<file path="config.mk">
export PLATFORM = ihp-sg13g2
export DESIGN_NAME = multi_grant_rr_allocator_flat
export DESIGN_NICKNAME = d
export VERILOG_FILES = /design/src/rtl/multi_grant_rr_allocator_if.sv /design/src/rtl/multi_grant_rr_allocator.sv /design/src/flat_wrapper.sv
export SDC_FILE = /design/constraint.sdc
export NUM_CORES = 1
export LEC_CHECK = 0
export BUFFER_PORTS_ARGS = -buffer_cell sg13g2_buf_4
export CORE_ASPECT_RATIO = 0.8
export CORE_UTILIZATION = 50
export DETAILED_ROUTE_END_ITERATION = 7
export PLACE_DENSITY = 0.71
export SLEW_MARGIN = 10
export SYNTH_ARGS = -nofsm -noshare
export SYNTH_HDL_FRONTEND = slang
export SYNTH_SLANG_ARGS = --single-unit
</file>
<file path="constraint.sdc">
create_clock -name i_clk -period 4.7 [get_ports i_clk]
set_input_delay 0.94 -clock i_clk [delete_from_list [all_inputs] [get_ports i_clk]]
set_output_delay 0.94 -clock i_clk [all_outputs]
set_load 0.005 [all_outputs]
</file>
<file path="src/rtl/multi_grant_rr_allocator_if.sv">
// ---------------------------------------------------------------------------
// multi_grant_rr_allocator_if
//   Bundles the request side and the grant side of the multi-grant allocator.
//   master : the environment (request sources + consumer)
//   slave  : the allocator itself
// Signals
//   i_req        REQ_N          level request vector, bit k = requester k
//   i_ready      1              consumer accepts the current grant set
//   o_grant_idx  GRANT_N*OUT_N  slot s index at [s*OUT_N +: OUT_N]
//   o_grant_vld  GRANT_N        slot s holds a valid grant
//   o_grant_mask REQ_N          OR of one-hot(idx) over valid slots
//   o_valid      1              any slot valid
// ---------------------------------------------------------------------------
interface multi_grant_rr_allocator_if #(
   parameter int REQ_N   = 12,
   parameter int GRANT_N = 2,
   parameter int OUT_N   = $clog2(REQ_N)
);
   logic [REQ_N-1:0]         i_req;
   logic                     i_ready;
   logic [GRANT_N*OUT_N-1:0] o_grant_idx;
   logic [GRANT_N-1:0]       o_grant_vld;
   logic [REQ_N-1:0]         o_grant_mask;
   logic                     o_valid;

   modport master (
      output i_req,
      output i_ready,
      input  o_grant_idx,
      input  o_grant_vld,
      input  o_grant_mask,
      input  o_valid
   );

   modport slave (
      input  i_req,
      input  i_ready,
      output o_grant_idx,
      output o_grant_vld,
      output o_grant_mask,
      output o_valid
   );
endinterface

</file>
<file path="src/rtl/multi_grant_rr_allocator.sv">
// ---------------------------------------------------------------------------
// multi_grant_rr_allocator
//   Registered allocator: on every load cycle (no grant held, or the consumer
//   accepts the held one) it picks up to GRANT_N distinct active requesters,
//   scanning from a rotating pointer (RR_EN=1) or from index 0 (RR_EN=0).
//   While a grant set is held and not accepted, everything is frozen.
// Ports
//   i_clk    clock, rising edge
//   i_rst_n  asynchronous active-low reset
//   bus      allocator side (slave modport) of multi_grant_rr_allocator_if
// ---------------------------------------------------------------------------
module multi_grant_rr_allocator #(
   parameter int REQ_N   = 12,
   parameter int GRANT_N = 2,
   parameter int RR_EN   = 1,
   parameter int OUT_N   = $clog2(REQ_N)
) (
   input  logic                        i_clk,
   input  logic                        i_rst_n,
   multi_grant_rr_allocator_if.slave   bus
);

   if (REQ_N < 2 || GRANT_N < 1 || GRANT_N > REQ_N) begin : g_bad_param
      $error("multi_grant_rr_allocator: illegal REQ_N/GRANT_N combination");
   end

   // One extra bit so start+offset can be range-reduced without overflow.
   localparam logic [OUT_N:0]   REQ_N_X  = (OUT_N+1)'(REQ_N);
   localparam logic [OUT_N-1:0] LAST_IDX = OUT_N'(REQ_N - 1);

   logic [OUT_N-1:0]         ptr_q, ptr_d;
   logic [GRANT_N*OUT_N-1:0] idx_q, idx_d;
   logic [GRANT_N-1:0]       vld_q, vld_d;
   logic [REQ_N-1:0]         mask_q, mask_d;
   logic                     valid_q, valid_d;

   logic                     load_s;
   logic [OUT_N-1:0]         start_s;
   logic [OUT_N:0]           pos_s;
   logic [REQ_N-1:0]         rot_s;
   logic [REQ_N-1:0]         remain_s;
   logic                     found_s;
   logic [OUT_N-1:0]         sel_k_s;
   logic [OUT_N:0]           sum_s;
   logic [OUT_N-1:0]         idx_s;
   logic [OUT_N-1:0]         last_idx_s;
   logic [GRANT_N*OUT_N-1:0] sel_idx_s;
   logic [GRANT_N-1:0]       sel_vld_s;
   logic [REQ_N-1:0]         sel_mask_s;
   logic [OUT_N-1:0]         sel_ptr_s;

   // Rotate the request vector so that bit 0 is the first requester scanned.
   always_comb begin
      start_s = (RR_EN != 0) ? ptr_q : '0;
      rot_s   = '0;
      pos_s   = '0;
      for (int k = 0; k < REQ_N; k++) begin
         pos_s = {1'b0, start_s} + (OUT_N+1)'(k);
         if (pos_s >= REQ_N_X) begin
            pos_s = pos_s - REQ_N_X;
         end else begin
            pos_s = pos_s;
         end
         rot_s[k] = bus.i_req[pos_s[OUT_N-1:0]];
      end
   end

   // Cascaded search: each stage takes the lowest remaining rotated bit and
   // removes it, so later slots can never repeat an earlier index.
   always_comb begin
      remain_s   = rot_s;
      found_s    = 1'b0;
      sel_k_s    = '0;
      sum_s      = '0;
      idx_s      = '0;
      last_idx_s = '0;
      sel_idx_s  = '0;
      sel_vld_s  = '0;
      sel_mask_s = '0;
      for (int s = 0; s < GRANT_N; s++) begin
         found_s = 1'b0;
         sel_k_s = '0;
         // Descending scan so the lowest set bit is the one that sticks.
         for (int k = REQ_N - 1; k >= 0; k--) begin
            if (remain_s[k]) begin
               found_s = 1'b1;
               sel_k_s = OUT_N'(k);
            end else begin
               found_s = found_s;
            end
         end
         if (found_s) begin
            remain_s[sel_k_s] = 1'b0;
            sum_s = {1'b0, start_s} + {1'b0, sel_k_s};
            if (sum_s >= REQ_N_X) begin
               sum_s = sum_s - REQ_N_X;
            end else begin
               sum_s = sum_s;
            end
            idx_s                          = sum_s[OUT_N-1:0];
            sel_vld_s[s]                   = 1'b1;
            sel_idx_s[s*OUT_N +: OUT_N]    = idx_s;
            sel_mask_s[idx_s]              = 1'b1;
            last_idx_s                     = idx_s;
         end else begin
            remain_s = remain_s;
         end
      end

      // Explicit wrap keeps ptr below REQ_N for non-power-of-2 sizes.
      if (RR_EN == 0) begin
         sel_ptr_s = '0;
      end else if (|sel_vld_s) begin
         if (last_idx_s == LAST_IDX) begin
            sel_ptr_s = '0;
         end else begin
            sel_ptr_s = last_idx_s + OUT_N'(1);
         end
      end else begin
         sel_ptr_s = ptr_q;
      end
   end

   // Next-state: take the new selection on a load cycle, otherwise hold.
   always_comb begin
      load_s = !valid_q || bus.i_ready;
      if (load_s) begin
         idx_d   = sel_idx_s;
         vld_d   = sel_vld_s;
         mask_d  = sel_mask_s;
         valid_d = |sel_vld_s;
         ptr_d   = sel_ptr_s;
      end else begin
         idx_d   = idx_q;
         vld_d   = vld_q;
         mask_d  = mask_q;
         valid_d = valid_q;
         ptr_d   = ptr_q;
      end
   end

   // State and output registers.
   always_ff @(posedge i_clk or negedge i_rst_n) begin
      if (!i_rst_n) begin
         idx_q   <= '0;
         vld_q   <= '0;
         mask_q  <= '0;
         valid_q <= 1'b0;
         ptr_q   <= '0;
      end else begin
         idx_q   <= idx_d;
         vld_q   <= vld_d;
         mask_q  <= mask_d;
         valid_q <= valid_d;
         ptr_q   <= ptr_d;
      end
   end

   assign bus.o_grant_idx  = idx_q;
   assign bus.o_grant_vld  = vld_q;
   assign bus.o_grant_mask = mask_q;
   assign bus.o_valid      = valid_q;

endmodule

</file>
<file path="src/flat_wrapper.sv">
// flat-port wrapper written by rule: the top's interface ports become plain ports
module multi_grant_rr_allocator_flat 
#(
   parameter int REQ_N   = 12,
   parameter int GRANT_N = 2,
   parameter int RR_EN   = 1,
   parameter int OUT_N   = $clog2(REQ_N)
)
  (i_clk, i_rst_n, bus_i_req, bus_i_ready, bus_o_grant_idx, bus_o_grant_vld, bus_o_grant_mask, bus_o_valid);
  multi_grant_rr_allocator_if #(.REQ_N(REQ_N), .GRANT_N(GRANT_N), .OUT_N(OUT_N)) bus_i ();
  input  logic i_clk;
  input  logic i_rst_n;
  input wire logic [$bits(bus_i.i_req)-1:0] bus_i_req;
  input wire logic [$bits(bus_i.i_ready)-1:0] bus_i_ready;
  output wire logic [$bits(bus_i.o_grant_idx)-1:0] bus_o_grant_idx;
  output wire logic [$bits(bus_i.o_grant_vld)-1:0] bus_o_grant_vld;
  output wire logic [$bits(bus_i.o_grant_mask)-1:0] bus_o_grant_mask;
  output wire logic [$bits(bus_i.o_valid)-1:0] bus_o_valid;
  assign bus_i.i_req = bus_i_req;
  assign bus_i.i_ready = bus_i_ready;
  assign bus_o_grant_idx = bus_i.o_grant_idx;
  assign bus_o_grant_vld = bus_i.o_grant_vld;
  assign bus_o_grant_mask = bus_i.o_grant_mask;
  assign bus_o_valid = bus_i.o_valid;
  multi_grant_rr_allocator #(.REQ_N(REQ_N), .GRANT_N(GRANT_N), .RR_EN(RR_EN), .OUT_N(OUT_N)) u_core (.i_clk(i_clk), .i_rst_n(i_rst_n), .bus(bus_i));
endmodule
</file>
Word level (Yosys, flattened, before mapping)
Cells that the tools add are included.
Widths: inputs -> output; s select.

cells by class
  $add $sub $neg = 28
  $mul = 0
  divide/modulo/power cells = 0
  magnitude comparators = 32
  eq/ne operators = 1
  shifts and indexed selects = 0
  muxes and demuxes = 103
  bitwise operators = 3
  reductions and logical operators = 7

operator list
  cell                 number
  $mux 4               44
  $lt 4x5->1 const B   15
  $ge 5x4->1 const B   13
  $sub 4x4->4 const B  14
  $bmux 1 s4           12
  $mux 1               41
  $mux 12              3
  $add 4x3->5 const B  4
  $add 4x4->5 const B  4
  $and 12x12->12       1
  $demux 1 s4          3
  $ge 4x1->1 const B   3
  $not 12->12          1
  $or 12x12->12        1
  $add 4x2->5 const B  2
  $add 4x4->5          2
  $add 4x1->5 const B  1
  $add 4x1->4 const B  1
  $eq 4x4->1 const B   1
  $ge 4x4->1 const B   1
  $logic_and 1x1->1    3
  $reduce_and 2->1     1
  $reduce_or 2->1      1
  $logic_not 1->1      1
  $logic_or 1x1->1     1

word-level totals
  register bits after elaboration = 27
  bits in latches = 0
  RAM bits = 0
  ROM bits = 0
  input port bits = 15
  logic and storage cells = 179
  memories = 0

Depth between registers and ports, before layout
Gate-level depths: netlist (run 1).

  depth after elaboration = 46
  gate-level depth with buffers = 22
  depth with buffers taken out = 15

Worst setup path before layout (run 1)
OpenSTA, ideal clock, no wires.

  kind = in2reg
  start = input port bus_i_req[4]
  end = register u_core.mask_q[3] (netlist: u_core.bus.o_grant_mask[3])
  library setup time = 0.127 ns
  arrival = 3.397 ns
  required time = 4.573 ns
  slack = 1.176 ns
  stages = 19
  cell sequence = buf_4 > mux4_1 > nand4_1 > nand4_1 > or4_1 > buf_4 > or2_1 > buf_4 > or4_1 > a21oi_1 > a221oi_1 > or3_2 > and3_1 > buf_4 > or3_1 > a221oi_1 > nor3_2 > or4_1 > a22oi_1

on the way
  longest elaborated chain between the ends = 43
  elaborated cells on any way between the ends = 103

ends and longest elaborated chain
  element                                                         RTL line                         RTL
  from (decl)                                                     flat_wrapper.sv:13               input wire logic [$bits(bus_i.i_req)-1:0] bus_i_req;
  $bmux 1 s4                                                      multi_grant_rr_allocator.sv:64   rot_s[k] = bus.i_req[pos_s[OUT_N-1:0]];
  $mux 1 (not written as such)                                    multi_grant_rr_allocator.sv:64
  $mux 4 (12 in a row)                                            multi_grant_rr_allocator.sv:85   if (remain_s[k]) begin
  $lt 4x5->1 (not written as such) or $ge 4x1->1 (tied branches)  multi_grant_rr_allocator.sv:93   remain_s[sel_k_s] = 1'b0;
  $logic_and 1x1->1 (not written as such)                         multi_grant_rr_allocator.sv:93
  $mux 1 (not written as such)                                    multi_grant_rr_allocator.sv:93
  $demux 1 s4                                                     multi_grant_rr_allocator.sv:93
  $not 12->12 (no source line)                                    -
  [16 not listed]                                                 -
  $mux 4                                                          multi_grant_rr_allocator.sv:95   if (sum_s >= REQ_N_X) begin
  $mux 4                                                          multi_grant_rr_allocator.sv:92   if (found_s) begin
  $lt 4x5->1 (not written as such) or $ge 4x1->1 (tied branches)  multi_grant_rr_allocator.sv:103  sel_mask_s[idx_s] = 1'b1;
  $logic_and 1x1->1 (not written as such)                         multi_grant_rr_allocator.sv:103
  $mux 1 (not written as such)                                    multi_grant_rr_allocator.sv:103
  $demux 1 s4                                                     multi_grant_rr_allocator.sv:103
  $or 12x12->12 (no source line)                                  -
  $mux 12 *                                                       multi_grant_rr_allocator.sv:92
  to (signal assigned)                                            multi_grant_rr_allocator.sv:153  mask_q <= mask_d;
  to (decl)                                                       multi_grant_rr_allocator.sv:34   logic [REQ_N-1:0] mask_q, mask_d;

Mark *: on every way between the ends. The rest lies on a longest branch, timed or not. The select of a mux whose other input is x is not followed.
A chain may end at the register's enable or synchronous reset.

Worst setup path in the final report (run 1)
  start = input port bus_i_req[10]
  end = register u_core.mask_q[1] (netlist: u_core.bus.o_grant_mask[1])

The elaborated chain is that of the path after synthesis.

==> flow_metrics.py, run 1 <==
metrics = {
    "run_status": {
        "outcome": "complete, no violations",
    },
    "clock_network": {
        "clock_latency_ps": 200,
        "cts_setup_buffers": 0,
        "clock_sink_count": 26,
        "htreeDepth": 2,
        "cts_buffers": 5,
        "cts_resized": 0,
        "cts_buffer_depth": 2,
        "cts_root_buf": "buf_4",
        "tritoncts": "done",
        "cts.clk_slew.worst_paths_ps": 50,
        "cts_hold_buf": 0,
    },
    "sta": {
        "setup_tns_ps": 0,
        "finalClockSkew_ps": 6.56,
        "finalSetupViolations": 0,
        "drv_fanout": 0,
        "tightest_slew_ps": 401,
        "grt_setup_unrepaired": "false",
        "finalCritPeriodShare_pct": 82.4,
        "slew_headroom_pct": 84.0,
        "fmax_mhz": 258,
        "finalCriticalPeriod_ps": 3870,
        "fin_hold_ws_ps": 298,
        "drv_slew": 0,
        "final_hold_viol_count": 0,
    },
    "routing": {
        "wl_per_cell_um": 29.6,
        "drtPass1Iterations": 4,
        "remaining_drc_errors": 0,
        "num_vias": 4225,
        "drtIter0Drc": 294,
        "drtAntennaViolNets": 0,
        "vias_per_cell": 7.43,
        "wl_mm": 16.8,
    },
    "worst_hold_path": {
        "hp-class": "reg -> reg",
    },
    "floorplan": {
        "num_tap_cells": 0,
        "die_w_um": 167,
        "initial_core_util_pct": 52.1,
        "fp-row-count": 27,
        "io_pins": 38,
        "core-area_um2": 13400,
        "dieHeight_um": 141,
        "dieArea_um2": 23500,
    },
    "global_routing": {
        "antenna_found_initial": 0,
        "grtUsageTotal_pct": 9.71,
        "overflow": 0,
        "grt_pass1_vias": 4282,
        "grt_max_degree": 9,
        "grt_pass1_wl_mm": 27.0,
    },
    "worst_setup_path": {
        "critPathMaxFanout": 8,
        "timing.setup.critical_path_class": "in -> reg",
        "cp-start-kind": "input pin",
        "cp-end-kind": "flop",
        "critPathArrivalTime_ps": 3950,
        "critPathRequiredTime_ps": 4780,
    },
    "placement": {
        "dp_hpwl_mm": 13.9,
        "place_congestion": 0.541,
        "portBuffers": 37,
    },
    "synth": {
        "syn_area_per_cell_um2": 12.8,
        "yosys_warnings": 1,
        "synth.ff_latch_count": 26,
        "synth_area_um2": 6990,
        "synth-seq-area-share_pct": 18.2,
        "yosys_most_used_dff": "dfrbpq_1",
        "netlist_instances": 546,
        "synth_nets": 561,
        "yosysUniqueCellTypes": 37,
    },
    "cells_and_area": {
        "nets": 584,
        "antenna_cells": 0,
        "nFillCells": 795,
        "final_cell_mix": "nor2_1 (44), nand2_1 (44), buf_4 (42)",
        "layout-drive-gt1-share_pct": 10.4,
        "syn_to_final_growth_pct": 2.70,
    },
    "flow_run": {
        "max-cap-violations": 0,
    },
}
-- cells in the mapped netlist, types with 4 or more instances --
cell	n	area share, %
inv_1	19	1.5
nand4_1	16	2.5
nor2b_1	15	1.9
xnor2_1	12	2.5
mux2_1	26	6.7
o21ai_1	35	4.5
nand2b_1	15	1.9
nand3b_1	6	1.1
or2_1	9	1.2
and3_1	6	1.1
or4_1	6	1.2
nand2_1	44	4.6
buf_8	9	3.0
buf_1	27	2.8
nand3_1	31	4.0
a221oi_1	11	2.3
a22oi_1	35	5.4
nor2_1	44	4.6
nor3_1	20	2.6
nor4_1	6	0.93
buf_4	10	2.1
buf_2	12	1.6
and4_1	4	0.83
nor3_2	6	1.4
a21o_1	13	2.4
a21oi_1	34	4.4
mux4_1	11	6.0
dfrbpq_1	26	18
and2_1	20	2.6
or3_1	6	1.1
-- through the flow --
step	cell area [um^2]	setup WS [ps]	utilization (%)	std cells
finish	7180	826	53.5	569
global route	7180	662	53.5	569
CTS	7180	962	53.5	569
detailed placement	7100	766	52.9	562
global placement	7100	795	52.9	562
floorplan	6990	1180	-	546
-- registers in the layout, indices dropped and copies added, names as in the netlist --
| register | flops |
|---|---|
| u_core.bus.o_grant_mask | 12 |
| u_core.ptr_q | 4 |
| u_core.bus.o_grant_vld | 2 |
| u_core.bus.o_grant_idx | 8 |
-- cell type report --
type / instances / area, um^2 / area share (%)
multi-input cells: 442 / 4910 / 68.4
flip-flops and latches: 26 / 1270 / 17.7
repair buffers: 75 / 813 / 11.3
inverters: 19 / 103 / 1.44
clock buffers: 5 / 72.6 / 1.01
clock inverters: 2 / 10.9 / 0.152
-- per-layer routing --
metal	routed length [um]	vias to the layer above	GRT usage, %
Metal4	703	2	0.218
Metal2	7390	2000	21.3
Metal5	6	-	0
Metal1	-	2049	-
Metal3	8740	174	17.7
-- critical path: stages --
cell and delay (ps):
buf_4 60, buf_1 150, mux4_1 260, a22oi_1 100, and2_1 190, nand3_1 210
or2_1 240, nor4_2 200, nand3_1 110, a221oi_1 230, or3_2 190, and3_1 190
o21ai_1 150, and2_1 150, nor4_1 350, a22oi_1 150, a21oi_1 90
-- final timing paths --
path / to / slack (ps) / cells after the start / startpoint
max: u_core.bus.o_grant_mask[1] / 830 / 17 / bus_i_req[10]
min: u_core.bus.o_grant_mask[5] / 300 / 2 / u_core.bus.o_grant_mask[5]
max reg2reg: u_core.bus.o_grant_mask[1] / 830 / 18 / u_core.ptr_q[1]
min reg2reg: u_core.bus.o_grant_mask[5] / 300 / 2 / u_core.bus.o_grant_mask[5]
max in group asynchronous: u_core.bus.o_grant_mask[1] / 3240 / 3 / i_rst_n
min in group asynchronous: u_core.bus.o_grant_mask[8] / 940 / 1 / i_rst_n
-- cell families after synthesis --
family,count (synthesis),share of synthesized area (%)
DFF,26,18.2
AOI/OAI and AO/OA,132,19.9
buffers and inverters,78,11.6
muxes,37,12.7
xor gates and xnor gates,12,2.49
and+or+nand+nor,261,35.1
Power of run 1 is left out: the tool's default activity adds up to more than one toggle a clock period on the data nets, which glitch-free logic cannot reach.
==> run 2: changes to the inputs <==
Settings changed: PLACE_DENSITY 0.71 to 0.74.
Clock period 4.7 ns to 3.45 ns, I/O delays scaled along.
==> flow_metrics.py, run 2 (same netlist as run 1, synthesis figures left out) <==
metrics = {
    "cells_and_area": {
        "nFillCells": 800,
        "seq_area_um2": 1270,
        "final_cell_mix": "buf_1 (85), nor2_1 (44), nand2_1 (44)",
        "multi_input_area_um2": 4920,
        "antenna_cells": 0,
        "layout-drive-gt1-share_pct": 10.3,
        "syn_to_final_growth_pct": 8.17,
        "nets": 634,
        "final_common_cell": "buf_1",
        "design_area_um2": 7570,
        "final_cells": 619,
        "largest_reg_flops": 12,
    },
    "worst_setup_path": {
        "cp-end-kind": "flop",
        "crit_slowest_cell": "nor4_1",
        "max_stage_delay_ps": 300,
        "critPathRequiredTime_ps": 3520,
        "crit_path_start": "bus_i_req[11]",
        "r2r-start": "u_core.ptr_q[3]",
        "critPathMaxFanout": 7,
        "cp_cell_sequence": "buf_4 > buf_1 > mux4_1 > a22oi_1 > and2_1 > nand3_1 > nor2_1 > nand2_1 > a221oi_1 > or3_2 > a21oi_1 > a22oi_1 > a21oi_1 > nor4_1 > a22oi_1 > a21oi_1",
        "cp-start-kind": "input pin",
        "critPathArrivalTime_ps": 3370,
        "timing.setup.critical_path_class": "in -> reg",
    },
    "floorplan": {
        "num_tap_cells": 0,
        "fp-row-count": 27,
        "io_pins": 38,
        "die_w_um": 167,
        "core-area_um2": 13400,
        "dieHeight_um": 141,
        "dieArea_um2": 23500,
        "initial_core_util_pct": 52.1,
    },
    "sta": {
        "finalSetupViolations": 0,
        "tightest_slew_ps": 282,
        "grt_setup_unrepaired": "false",
        "final_hold_viol_count": 0,
        "slew_headroom_pct": 88.8,
        "finalCriticalPeriod_ps": 3300,
        "drv_fanout": 0,
        "finalCritPeriodShare_pct": 95.7,
        "setup_tns_ps": 0,
        "fmax_mhz": 303,
        "finalClockSkew_ps": 5.97,
        "drv_slew": 0,
    },
    "clock_network": {
        "clock_latency_ps": 200,
        "cts.clk_slew.worst_paths_ps": 50,
        "clock_sink_count": 26,
        "cts_buffers": 5,
        "cts_buffer_depth": 2,
        "cts_hold_buf": 0,
        "tritoncts": "done",
        "cts_root_buf": "buf_4",
        "htreeDepth": 2,
    },
    "routing": {
        "vias_per_cell": 7.27,
        "wl_metal2_mm": 7.74,
        "wl_mm": 17.2,
        "wl_per_cell_um": 27.7,
        "route.metal4.wl_um": 849,
        "num_vias": 4503,
        "drtAntennaViolNets": 0,
        "remaining_drc_errors": 0,
        "wl_metal3_mm": 8.57,
        "drtPass1Iterations": 4,
        "drtIter0Drc": 409,
    },
    "worst_hold_path": {
        "hp-class": "reg -> reg",
        "min_from": "u_core.bus.o_grant_mask[5]",
    },
    "global_routing": {
        "grt_pass1_wl_mm": 27.2,
        "grt_max_degree": 9,
        "grt_pass1_vias": 4364,
        "grtUsageTotal_pct": 9.76,
        "overflow": 0,
        "antenna_found_initial": 0,
    },
    "run_status": {
        "outcome": "complete, no violations",
    },
    "placement": {
        "portBuffers": 37,
        "dp_cells": 606,
        "dp_hpwl_mm": 14.1,
        "placed_area_um2": 7420,
        "place_congestion": 0.503,
    },
    "flow_run": {
        "max-cap-violations": 0,
    },
}
run 2: changes by cell type in the layout (fill, tap and decap cells not counted), sizes merged:
cell,change
buf,+50
run 2: final timing paths:
| path | end | slack, ps | depth (start not counted) |
|---|---|---|---|
| worst min-delay path | u_core.bus.o_grant_mask[5] | 300 | 2 |
| worst min register to register | u_core.bus.o_grant_mask[5] | 300 | 2 |
| worst max register to register | u_core.bus.o_grant_mask[1] | 210 | 16 |
| min in group asynchronous | u_core.bus.o_grant_mask[4] | 680 | 1 |
| max in group asynchronous | u_core.ptr_q[3] | 2200 | 3 |
| worst max-delay path | u_core.bus.o_grant_mask[1] | 150 | 16 |
run 2: final cells by class:
type                       count  area share, %
inverter                      19           1.37
multi-input combinational    442           65.1
clock inverter                 2          0.144
clock buffer                   5          0.959
sequential                    26           16.8
timing repair buffer         125           15.6
run 2: repair_timing:
item                       CTS  global route
setup buffers                0             6
resized for setup            0             4
setup endpoints to repair    0            13
run 2: worst max-delay path, delay by kind of cell:
kind	cells	cell delay (ps)
AO/OA/AOI/OAI	7	1050
buffers and inverters	2	190
multiplexers	1	230
AND/OR/NAND/NOR	6	1210
run 2: through the flow:
stage          util, %  setup WS [ps]  hold slack, ps
5_1_grt           56.4           5.86             311
6_report          56.4            149             298
3_5_place_dp      55.3           26.1             284
2_1_floorplan        -            176             270
4_1_cts           55.9            230             301
3_3_place_gp      55.3           78.5             279
run 2: layer usage:
metal   global-route usage (%)  share of wire (%)  up-vias
Metal4                  0.0794                4.9        2
Metal1                       -                  -     2156
Metal5                       0              0.052        -
Metal2                    22.8                 45     2149
Metal3                    16.9                 50      196
Power of run 2 is left out for the same reason.
==> run 3: changes to the inputs <==
Settings changed: GPL_TIMING_DRIVEN set to 0.
==> flow_metrics.py, run 3 (same netlist as run 1, synthesis figures left out) <==
metrics = {
    "cells_and_area": {
        "antenna_cells": 0,
        "multi_input_area_um2": 4980,
        "nets": 677,
        "largest_reg_flops": 12,
        "final_cells": 662,
        "syn_to_final_growth_pct": 21.8,
        "seq_area_um2": 1270,
        "final_common_cell": "buf_1",
        "final_util_pct": 63.5,
        "layout-drive-gt1-share_pct": 19.0,
        "nFillCells": 724,
        "final_cell_mix": "buf_1 (82), buf_4 (45), nor2_1 (42), nand2_1 (42)",
    },
    "placement": {
        "place_congestion": 0.519,
        "portBuffers": 28,
        "dp_hpwl_mm": 15.2,
        "dp_cells": 603,
    },
    "routing": {
        "remaining_drc_errors": 0,
        "wl_metal2_mm": 8.87,
        "route.metal4.wl_mm": 1.42,
        "vias_per_cell": 7.34,
        "num_vias": 4856,
        "wl_mm": 20.1,
        "wl_metal3_mm": 9.48,
        "wl_per_cell_um": 30.3,
        "drtPass1Iterations": 5,
        "drtAntennaViolNets": 0,
        "drtIter0Drc": 564,
    },
    "worst_setup_path": {
        "cp-end-kind": "flop",
        "crit_slowest_cell": "mux4_1",
        "max_stage_delay_ps": 260,
        "timing.setup.critical_path_class": "in -> reg",
        "critPathRequiredTime_ps": 3520,
        "cp_cell_sequence": "buf_16 > mux4_1 > nand4_1 > nand4_1 > or4_1 > buf_8 > or2_1 > buf_8 > nor4_2 > nand3_1 > a221oi_1 > or2_1 > buf_8 > xnor2_1 > buf_2 > nand2_2 > or4_1 > nor4_2 > a22oi_1 > a21oi_1",
        "cp-start-kind": "input pin",
        "r2r_end": "u_core.bus.o_grant_mask[1]",
        "rrSetupSlack_ps": 100,
        "r2r-start": "u_core.ptr_q[3]",
        "critPathMaxFanout": 6,
        "critPathArrivalTime_ps": 3470,
        "path_common_cell": "buf_8",
        "r2r_cells": 22,
    },
    "worst_hold_path": {
        "holdPathEnd": "u_core.bus.o_grant_idx[7]",
        "worstHoldPathCells": 2,
        "min_from": "u_core.bus.o_grant_idx[7]",
        "hp-class": "reg -> reg",
    },
    "floorplan": {
        "fp-row-count": 27,
        "io_pins": 38,
        "num_tap_cells": 0,
        "initial_core_util_pct": 52.1,
        "core-area_um2": 13400,
        "die_w_um": 167,
        "dieArea_um2": 23500,
        "dieHeight_um": 141,
    },
    "global_routing": {
        "grtUsageTotal_pct": 10.9,
        "grt_max_degree": 9,
        "overflow": 0,
        "antenna_found_initial": 0,
        "grt_pass1_vias": 4620,
        "grt_pass1_wl_mm": 29.9,
    },
    "clock_network": {
        "htreeDepth": 2,
        "clock_latency_ps": 200,
        "clock_sink_count": 26,
        "cts_root_buf": "buf_4",
        "tritoncts": "done",
        "cts_buffer_depth": 2,
        "cts_buffers": 5,
        "cts.clk_slew.worst_paths_ps": 50,
    },
    "sta": {
        "finalCriticalPeriod_ps": 3410,
        "slew_headroom_pct": 85.3,
        "tightest_slew_ps": 368,
        "fmax_mhz": 294,
        "finalClockSkew_ps": 5.28,
        "drv_slew": 0,
        "final_hold_viol_count": 0,
        "finalSetupViolations": 0,
        "drv_fanout": 0,
        "finalCritPeriodShare_pct": 98.7,
        "grt_setup_unrepaired": "true",
    },
    "run_status": {
        "outcome": "complete, no violations",
    },
    "flow_run": {
        "max-cap-violations": 0,
    },
}
-- run 3: changes by cell type in the layout (fill, tap and decap cells not counted), sizes merged --
cell	delta
buf	+43
-- run 3: repair_timing --
| item | CTS | global route |
|---|---|---|
| setup endpoints to repair | 22 | 19 |
| resized for setup | 13 | 57 |
| setup buffers | 16 | 40 |
| hold buffers | 0 | 0 |
| pin swaps | 11 | 45 |
-- run 3: final cells by class --
cell class | instances | share of cell area (%)
inverters | 19 | 1.21
multi-input cells | 442 | 58.5
repair buffers | 113 | 14.3
plain buffers | 55 | 10.1
clock buffers | 5 | 0.852
clock inverters | 2 | 0.128
flip-flops and latches | 26 | 14.9
-- run 3: worst max-delay path: cells and delay by family --
family / cells / cell delay, ps
AOI/OAI and AO/OA: 3 / 390
muxes: 1 / 260
xor gates and xnor gates: 1 / 130
buffers and inverters: 5 / 460
and+or+nand+nor: 10 / 1540
-- run 3: worst max-delay path by stage --
stage                     cells past startpoint            start                         end  slack, ps
after floorplan                              19     bus_i_req[4]  u_core.bus.o_grant_mask[3]        180
after global placement                       18     bus_i_req[4]  u_core.bus.o_grant_mask[0]       -190
after detailed placement                     24  u_core.ptr_q[0]  u_core.bus.o_grant_mask[3]       -520
after CTS                                    23  u_core.ptr_q[1]  u_core.bus.o_grant_mask[3]          4
after global routing                         22  u_core.ptr_q[3]  u_core.bus.o_grant_mask[1]       -100
final                                        20     bus_i_req[5]  u_core.bus.o_grant_mask[1]         40
-- run 3: through the flow --
stage | setup WS (ps) | hold WS, ps | TNS (ps) | instance area, um^2
final | 44.1 | 292 | 0 | 8520
after global routing | -96.4 | 320 | -774 | 8520
after CTS | 3.66 | 298 | 0 | 7830
after detailed placement | -524 | 283 | -7930 | 7610
after global placement | -187 | 280 | -1390 | 7400
after floorplan | 176 | 270 | 0 | 6990
-- run 3: routing by layer --
layer	part of all wire (%)	global-route usage (%)	up-vias
Metal3	47	19.3	324
Metal2	44	24.0	2263
Metal1	-	-	2240
Metal4	7.1	0.238	29
Metal5	1.5	0.269	-
Power of run 3 is left out for the same reason.
